$ cat config.mk
export PLATFORM = ihp-sg13g2
export DESIGN_NAME = vga_scanout
export DESIGN_NICKNAME = d
export VERILOG_FILES = /design/src/rtl/vga_scanout.sv
export SDC_FILE = /design/constraint.sdc
export NUM_CORES = 1
export LEC_CHECK = 0
export ABC_AREA = 1
export BUFFER_PORTS_ARGS = -buffer_cell sg13g2_buf_4
export CAP_MARGIN = 20
export CORE_MARGIN = 35
export CORE_UTILIZATION = 31
export CTS_BUF_LIST = sg13g2_buf_4 sg13g2_buf_8 sg13g2_buf_16
export CTS_CLUSTER_SIZE = 8
export DETAILED_ROUTE_END_ITERATION = 10
export PLACE_DENSITY_LB_ADDON = 0.2
export SLEW_MARGIN = 20
export SYNTH_ARGS = -nofsm -noshare
export SYNTH_HDL_FRONTEND = slang
export SYNTH_SLANG_ARGS = --single-unit
export TNS_END_PERCENT = 10
$ cat constraint.sdc
create_clock -name clock -period 1.9 [get_ports clock]
set_clock_uncertainty 0.05 [all_clocks]
set_input_delay 0.19 -clock clock [delete_from_list [all_inputs] [get_ports clock]]
set_output_delay 0.19 -clock clock [all_outputs]
set_load 0.01 [all_outputs]
$ cat src/rtl/vga_scanout.sv
// Parametrised VGA scan-out engine: H/V timing, integer-upscaled framebuffer reads,
// and DAC-side outputs delayed to line up with the framebuffer read latency.
module vga_scanout #(
    parameter int PIXEL_W      = 12,
    parameter int ADDR_W       = 17,
    parameter int H_ACTIVE     = 640,
    parameter int H_FP         = 16,
    parameter int H_SYNC       = 96,
    parameter int H_BP         = 48,
    parameter int V_ACTIVE     = 480,
    parameter int V_FP         = 10,
    parameter int V_SYNC       = 2,
    parameter int V_BP         = 33,
    parameter int SCALE        = 2,
    parameter int READ_LATENCY = 1,
    parameter bit HSYNC_POL    = 1'b0,
    parameter bit VSYNC_POL    = 1'b0
) (
    input  logic               clock,
    input  logic               nreset,
    input  logic [PIXEL_W-1:0] pixel_data,
    output logic [ADDR_W-1:0]  pixel_addr,
    output logic [PIXEL_W-1:0] pixel,
    output logic               h_sync,
    output logic               v_sync,
    output logic               de,
    output logic               v_blank,
    output logic               v_blank_interupt,
    output logic               frame_start
);
    localparam int H_TOTAL = H_ACTIVE + H_FP + H_SYNC + H_BP;
    localparam int V_TOTAL = V_ACTIVE + V_FP + V_SYNC + V_BP;
    localparam int H_COLS  = H_ACTIVE / SCALE;
    localparam int V_ROWS  = V_ACTIVE / SCALE;
    localparam int HW      = $clog2(H_TOTAL + 1);
    localparam int VW      = $clog2(V_TOTAL + 1);
    localparam int SW      = (SCALE > 1) ? $clog2(SCALE) : 1;

    localparam logic [HW-1:0]     H_LAST     = HW'(H_TOTAL - 1);
    localparam logic [HW-1:0]     H_ACT      = HW'(H_ACTIVE);
    localparam logic [HW-1:0]     H_ACT_LAST = HW'(H_ACTIVE - 1);
    localparam logic [HW-1:0]     HS_START   = HW'(H_ACTIVE + H_FP);
    localparam logic [HW-1:0]     HS_END     = HW'(H_ACTIVE + H_FP + H_SYNC);
    localparam logic [VW-1:0]     V_LAST     = VW'(V_TOTAL - 1);
    localparam logic [VW-1:0]     V_ACT      = VW'(V_ACTIVE);
    localparam logic [VW-1:0]     V_ACT_LAST = VW'(V_ACTIVE - 1);
    localparam logic [VW-1:0]     VS_START   = VW'(V_ACTIVE + V_FP);
    localparam logic [VW-1:0]     VS_END     = VW'(V_ACTIVE + V_FP + V_SYNC);
    localparam logic [SW-1:0]     S_LAST     = SW'(SCALE - 1);
    localparam logic [ADDR_W-1:0] ROW_STEP   = ADDR_W'(H_COLS);

    if (SCALE < 1) begin : g_bad_scale
        $error("vga_scanout: SCALE must be >= 1");
    end
    if (READ_LATENCY < 1) begin : g_bad_latency
        $error("vga_scanout: READ_LATENCY must be >= 1");
    end
    if ((H_ACTIVE % SCALE) != 0 || (V_ACTIVE % SCALE) != 0) begin : g_bad_divide
        $error("vga_scanout: H_ACTIVE and V_ACTIVE must be divisible by SCALE");
    end
    if (longint'(H_COLS) * longint'(V_ROWS) > (longint'(1) << ADDR_W)) begin : g_bad_addr
        $error("vga_scanout: framebuffer does not fit in ADDR_W address bits");
    end

    typedef struct packed {
        logic active;
        logic hs;
        logic vs;
        logic vb;
        logic fs;
        logic irq;
    } stage_t;

    logic [HW-1:0]     h_q, h_d;
    logic [VW-1:0]     v_q, v_d;
    logic [SW-1:0]     hsub_q, hsub_d;
    logic [SW-1:0]     vsub_q, vsub_d;
    logic [ADDR_W-1:0] col_q, col_d;
    logic [ADDR_W-1:0] row_q, row_d;

    stage_t                    raw_p0;
    stage_t [READ_LATENCY-1:0] dly_q;
    stage_t                    tail;

    always_comb begin
        h_d    = h_q + HW'(1);
        v_d    = v_q;
        hsub_d = hsub_q + SW'(1);
        col_d  = col_q;
        vsub_d = vsub_q;
        row_d  = row_q;

        if (h_q == H_LAST) begin
            h_d = '0;
            v_d = (v_q == V_LAST) ? '0 : v_q + VW'(1);
        end

        // One framebuffer column per SCALE clocks; parked at 0 from the last active pixel on.
        if (h_q >= H_ACT_LAST) begin
            hsub_d = '0;
            col_d  = '0;
        end else if (hsub_q == S_LAST) begin
            hsub_d = '0;
            col_d  = col_q + ADDR_W'(1);
        end

        // Row base moves at the end of the active span so the blanking interval already
        // presents the next line's base; the last active line rewinds to 0 for the next frame.
        if (h_q == H_ACT_LAST && v_q < V_ACT) begin
            if (vsub_q == S_LAST) begin
                vsub_d = '0;
                row_d  = (v_q == V_ACT_LAST) ? '0 : row_q + ROW_STEP;
            end else begin
                vsub_d = vsub_q + SW'(1);
            end
        end
    end

    always_ff @(posedge clock or negedge nreset) begin
        if (!nreset) begin
            h_q    <= '0;
            v_q    <= '0;
            hsub_q <= '0;
            vsub_q <= '0;
            col_q  <= '0;
            row_q  <= '0;
        end else begin
            h_q    <= h_d;
            v_q    <= v_d;
            hsub_q <= hsub_d;
            vsub_q <= vsub_d;
            col_q  <= col_d;
            row_q  <= row_d;
        end
    end

    // Stage 0: raw decode of the counter position
    always_comb begin
        raw_p0.active = (h_q < H_ACT) && (v_q < V_ACT);
        raw_p0.hs     = (h_q >= HS_START) && (h_q < HS_END);
        raw_p0.vs     = (v_q >= VS_START) && (v_q < VS_END);
        raw_p0.vb     = (v_q >= V_ACT);
        raw_p0.fs     = (h_q == '0) && (v_q == '0);
        raw_p0.irq    = (h_q == '0) && (v_q == V_ACT);
    end

    assign pixel_addr = row_q + (raw_p0.active ? col_q : '0);

    // Stages 1..READ_LATENCY: control delay matching the framebuffer read
    always_ff @(posedge clock or negedge nreset) begin
        if (!nreset) begin
            dly_q <= '0;
        end else begin
            dly_q[0] <= raw_p0;
            for (int i = 1; i < READ_LATENCY; i++) begin
                dly_q[i] <= dly_q[i-1];
            end
        end
    end

    assign tail = dly_q[READ_LATENCY-1];

    // Output stage: every DAC-side signal registered from the same delayed control word
    always_ff @(posedge clock or negedge nreset) begin
        if (!nreset) begin
            pixel            <= '0;
            de               <= 1'b0;
            h_sync           <= ~HSYNC_POL;
            v_sync           <= ~VSYNC_POL;
            v_blank          <= 1'b0;
            v_blank_interupt <= 1'b0;
            frame_start      <= 1'b0;
        end else begin
            pixel            <= tail.active ? pixel_data : '0;
            de               <= tail.active;
            h_sync           <= tail.hs ? HSYNC_POL : ~HSYNC_POL;
            v_sync           <= tail.vs ? VSYNC_POL : ~VSYNC_POL;
            v_blank          <= tail.vb;
            v_blank_interupt <= tail.irq;
            frame_start      <= tail.fs;
        end
    end
endmodule

Yosys cells after proc, flatten, opt, wreduce, memory -nomap -nowiden

Index checks and enable logic that the tools add are counted.

Muxes and demuxes: 12
Eq/ne operators: 5
$add $sub $neg: 7
Reduce and logical (&&, ||, !) cells: 10
Magnitude comparators: 8

Operators with widths:

| cell                                                         | count |
|---|---|
| two-way mux 17 bit                                           | 4 |
| == test 10 bit (second input constant)                       | 3 |
| adder 10 x 1 -> 10 bit (second input constant)               | 2 |
| == test 10 x 9 -> 1 bit (second input constant)              | 2 |
| >= comparator 10 bit (second input constant)                 | 2 |
| >= comparator 10 x 9 -> 1 bit (second input constant)        | 2 |
| logical NOT 10 bit                                           | 2 |
| less-than comparator 10 bit (second input constant)          | 2 |
| less-than comparator 10 x 9 -> 1 bit (second input constant) | 2 |
| two-way mux 10 bit                                           | 2 |
| adder 17 x 1 -> 17 bit (second input constant)               | 1 |
| adder 17 bit                                                 | 1 |
| adder 17 x 9 -> 17 bit (second input constant)               | 1 |
| two-way mux 12 bit                                           | 1 |
| logical AND 1 bit                                            | 6 |
| two-way mux 1 bit                                            | 5 |
| adder 1 bit (second input constant)                          | 2 |
| AND reduction 2 bit                                          | 1 |
| nonzero test 2 bit                                           | 1 |

Word-level logic and storage cells: 61
Register bits after elaboration: 80

Logic depth before layout (Yosys ltp)

Depth after elaboration: 4
Mapped depth: 20
Mapped depth without buffers: 20

Worst setup path after synthesis

OpenSTA, ideal clock, no wires.

Path type: flip-flop to output port
Start: register h_q[8]
End: output port pixel_addr[15]
Arrival: 1.371 ns
Cell stages (with the launch flop): 18
Path slack: 0.289 ns
Cells stage by stage: dfrbpq_1 -> inv_2 -> nand2_2 -> nand2_2 -> nand3_1 -> buf_2 -> nor3_2 -> nand3_1 -> nand2_2 -> nand3_1 -> nand2_1 -> nand3_1 -> nand2_1 -> nand3_1 -> nand2_2 -> nand2_2 -> nand2_2 -> nand2_1

Word-level cells in the longest chain between the ends: 4

Ends and longest elaborated chain:

| element                     | RTL line | RTL |
|---|---|---|
| from (decl)                 | 74       | `logic [HW-1:0] h_q, h_d;` |
| from (signal assigned)      | 121      | `h_q <= '0;` |
| from (signal assigned)      | 128      | `h_q <= h_d;` |
| less-than comparator 10 bit | 139      | `raw_p0.active = (h_q < H_ACT) && (v_q < V_ACT);` |
| logical AND 1 bit           | 139      |  |
| two-way mux 17 bit          | 147      | `assign pixel_addr = row_q + (raw_p0.active ? col_q : '0);` |
| adder 17 bit                | 147      |  |
| to (decl)                   | 22       | `output logic [ADDR_W-1:0] pixel_addr,` |

No other way between the ends.

==> flow_metrics.env <==
export IMPL_status="finished with violations"
export IMPL_violations="fanout limit, setup timing"
export IMPL_p_leak_nw=820
export IMPL_drc=0
export IMPL_drive_above_1_share=0.204
export IMPL_synth_most_common_cell="dfrbpq_1"
export IMPL_slew_headroom=0.884
export IMPL_htree_levels=4
export IMPL_wl_metal3_um=6010
export IMPL_synthToLayoutAreaGrowth_pct=33.0
export IMPL_top_layer="Metal4"
export IMPL_wl_metal4_um=217
export IMPL_core_area_um2=21000
export IMPL_synth_xor_area_frac=0.0327
export IMPL_synthTopCellsByCount="dfrbpq_1 (74), inv_1 (72), nand2_1 (49), nor2_1 (47), nor3_1 (33)"
export IMPL_hold_path_class="in -> async"
export IMPL_rsz0062_at_grt="yes"
export IMPL_clock_latency_ns=0.29
export IMPL_postRouteAntennaNets=0
export IMPL_nets=583
export IMPL_clockBufferDepth=2
export IMPL_ys_ff_latch=74
export IMPL_die_w_um=216
export IMPL_synthCells=434
export IMPL_io_pins=49
export IMPL_ys_flop_type="dfrbpq_1"
export IMPL_worstMarginPinSlew_ns=0.292
export IMPL_num_tap_cells=0
export IMPL_cts_sinks=74
export IMPL_crit_path_max_incr_delay_ns=0.19
export IMPL_holdWs_ns=0.0264
export IMPL_crit_path_top_delay_cell="dfrbpq_2"
export IMPL_grt_use_total=0.0382
export IMPL_numPortBuffers=48
export IMPL_synth_compound_area_frac=0.0731
export IMPL_synth_simple_area_share=0.281
export IMPL_yosysWarnings=1
export IMPL_critPathCaptureType="primary output"
export IMPL_crit_fanout=5
export IMPL_die_area_um2=46900
export IMPL_synth_top_area_frac=0.545
export IMPL_path_class="reg -> out"
export IMPL_start_util=0.316
export IMPL_synth_comb_area_leader="simple AND/OR/NAND/NOR gates"
export IMPL_setup_slack_ns=-0.204
export IMPL_arrival_ns=1.86
export IMPL_syn_avg_cell_area_um2=15.3
export IMPL_critPathTopFamily="simple AND/OR/NAND/NOR gates"
export IMPL_period_share=1.11
export IMPL_setup_viol=5
export IMPL_path_buf_inv=5
export IMPL_cp_cell_sequence="inv_2, nand2_2, nand2_2, nor2b_2, buf_2, a21oi_1, nor2_1, buf_1, buf_1, nand3_1, nand2_1, nand3_1, nand2_2, nand2_2, nand2_2, nand2_2, buf_8"
export IMPL_synth_seq_area_share=0.545
export IMPL_vdd_drop_max_mv=6.10
export IMPL_wl_metal2_um=6810
export IMPL_cts_buffers=17
export IMPL_dp_cells=510
export IMPL_drt_iter0_drc=107
export IMPL_fin_crit_ns=2.10
export IMPL_rrSetupSlack_ns=0.18
export IMPL_antenna_found_initial=0
export IMPL_fmax_mhz=475
export IMPL_synth_area_leaders="dfrbpq_1 (55%), inv_1 (5.9%), nand2_1 (5.3%)"
export IMPL_final_util=0.421
export IMPL_crit_top_cell="nand2_2"
export IMPL_synthesis_area_um2=6650
export IMPL_rows=38
export IMPL_finalSetupTns_ns=-0.799
export IMPL_cts_root_buf="buf_8"
export IMPL_drv_fanout=1
export IMPL_maxCapViolations=0
export IMPL_dieHeight_um=216
export IMPL_final_hold_viol_count=0
export IMPL_place_gp_congestion=0.515
export IMPL_antenna_cells=0
export IMPL_syn_nets=448
export IMPL_vias=3218
export IMPL_routedWlPerCell_um=22.8
export IMPL_layoutNonFillerInstCount=573
export IMPL_wl_um=13000
export IMPL_grt_pass1_vias=3298
export IMPL_cts_tree="done"
export IMPL_drtPass1Iterations=4
export IMPL_grt_max_degree=17
export IMPL_synthMuxAreaShare=0
export IMPL_via_per_inst=5.62
export IMPL_grt_overflow=0
export IMPL_synth_top_area_cell="dfrbpq_1"
export IMPL_grt_pass1_wl_um=21000
export IMPL_crit_path_start_kind="flip-flop"
export IMPL_required_ns=1.66
export IMPL_hpwlAfterDp_um=9900
export IMPL_power_density_nw_per_um2=447
export IMPL_power_w=0.00395
export IMPL_drv_slew=0
export IMPL_synthDistinctLibCells=27
export IMPL_path_clk_slew_ns=0.03
-- path summary, 6_finish.rpt --
path,from,to,cells past startpoint
setup / recovery,h_q[8],pixel_addr[15],17
hold / removal,nreset,pixel[11],1
setup reg to reg,h_q[1],col_q[14],15
hold reg to reg,dly_q[4],h_sync,0
max in group asynchronous,nreset,h_q[5],3
min in group clock,dly_q[4],h_sync,0
-- sequential cells by signal, indices dropped and copies added, names as in the netlist --
signal            cells
row_q                11
pixel                12
h_sync                1
dly_q                 6
v_q                  10
v_sync                1
hsub_q                1
vsub_q                1
frame_start           1
h_q                  10
de                    1
col_q                17
v_blank_interupt      1
v_blank               1
-- layer usage --
layer   GRT usage  vias to the layer above
Metal5          0                        -
Metal4          0                        0
Metal3     0.0638                       54
Metal2     0.0920                     1423
Metal1          -                     1741
-- what timing repair did --
action,CTS,global route
pin swaps,9,8
hold endpoints to repair,12,0
endpoints found under the setup margin,6,11
setup buffers,22,6
hold buffers,12,0
resized for setup,13,12
-- per-stage QoR --
| stage | area, um2 | setup slack [ns] |
|---|---|---|
| global placement | 7550 | 0.0131 |
| CTS | 8750 | -0.162 |
| detailed placement | 7550 | -0.0119 |
| finish | 8840 | -0.204 |
| global route | 8840 | -0.396 |
| floorplan | 6650 | 0.289 |
-- placed cells by master (no fill, tap or decap), types with 2 or more instances in the layout --
| master | count |
|---|---|
| and3_1 | 3 |
| nor3_2 | 3 |
| nand2b_1 | 4 |
| nor3_1 | 31 |
| inv_1 | 77 |
| nor2_1 | 45 |
| nor2_2 | 5 |
| buf_16 | 16 |
| nand4_1 | 7 |
| inv_2 | 3 |
| dlygate4sd3_1 | 12 |
| xor2_1 | 5 |
| nand3_1 | 19 |
| nand2_2 | 18 |
| nand2_1 | 44 |
| xnor2_1 | 10 |
| nor4_1 | 7 |
| a21oi_1 | 30 |
| nor2b_1 | 13 |
| buf_1 | 57 |
| buf_4 | 48 |
| dfrbpq_2 | 6 |
| buf_2 | 2 |
| dfrbpq_1 | 68 |
| o21ai_1 | 21 |
| buf_8 | 3 |
| nor4_2 | 2 |
| nor2b_2 | 8 |
-- cell type report --
cell class | instances | area [um2]
clock inverter | 6 | 32.7
multi-input combinational | 280 | 2630
timing repair buffer | 121 | 1370
inverter | 75 | 419
sequential | 74 | 3640
clock buffer | 17 | 749
fill | 1295 | 12200
-- power breakdown --
group	internal, W	switching (W)
clock	0.00127	0.000511
sequential	0.00209	0.00000227
combinational	0.0000442	0.0000355
-- cells by family (layout without fill, tap and decap cells) --
family | Yosys count | in the layout
xor+xnor | 15 | 15
buf+inv | 80 | 219
compound gates | 53 | 53
simple gates | 212 | 212
flops | 74 | 74
Power figures use the tool's default switching activity.
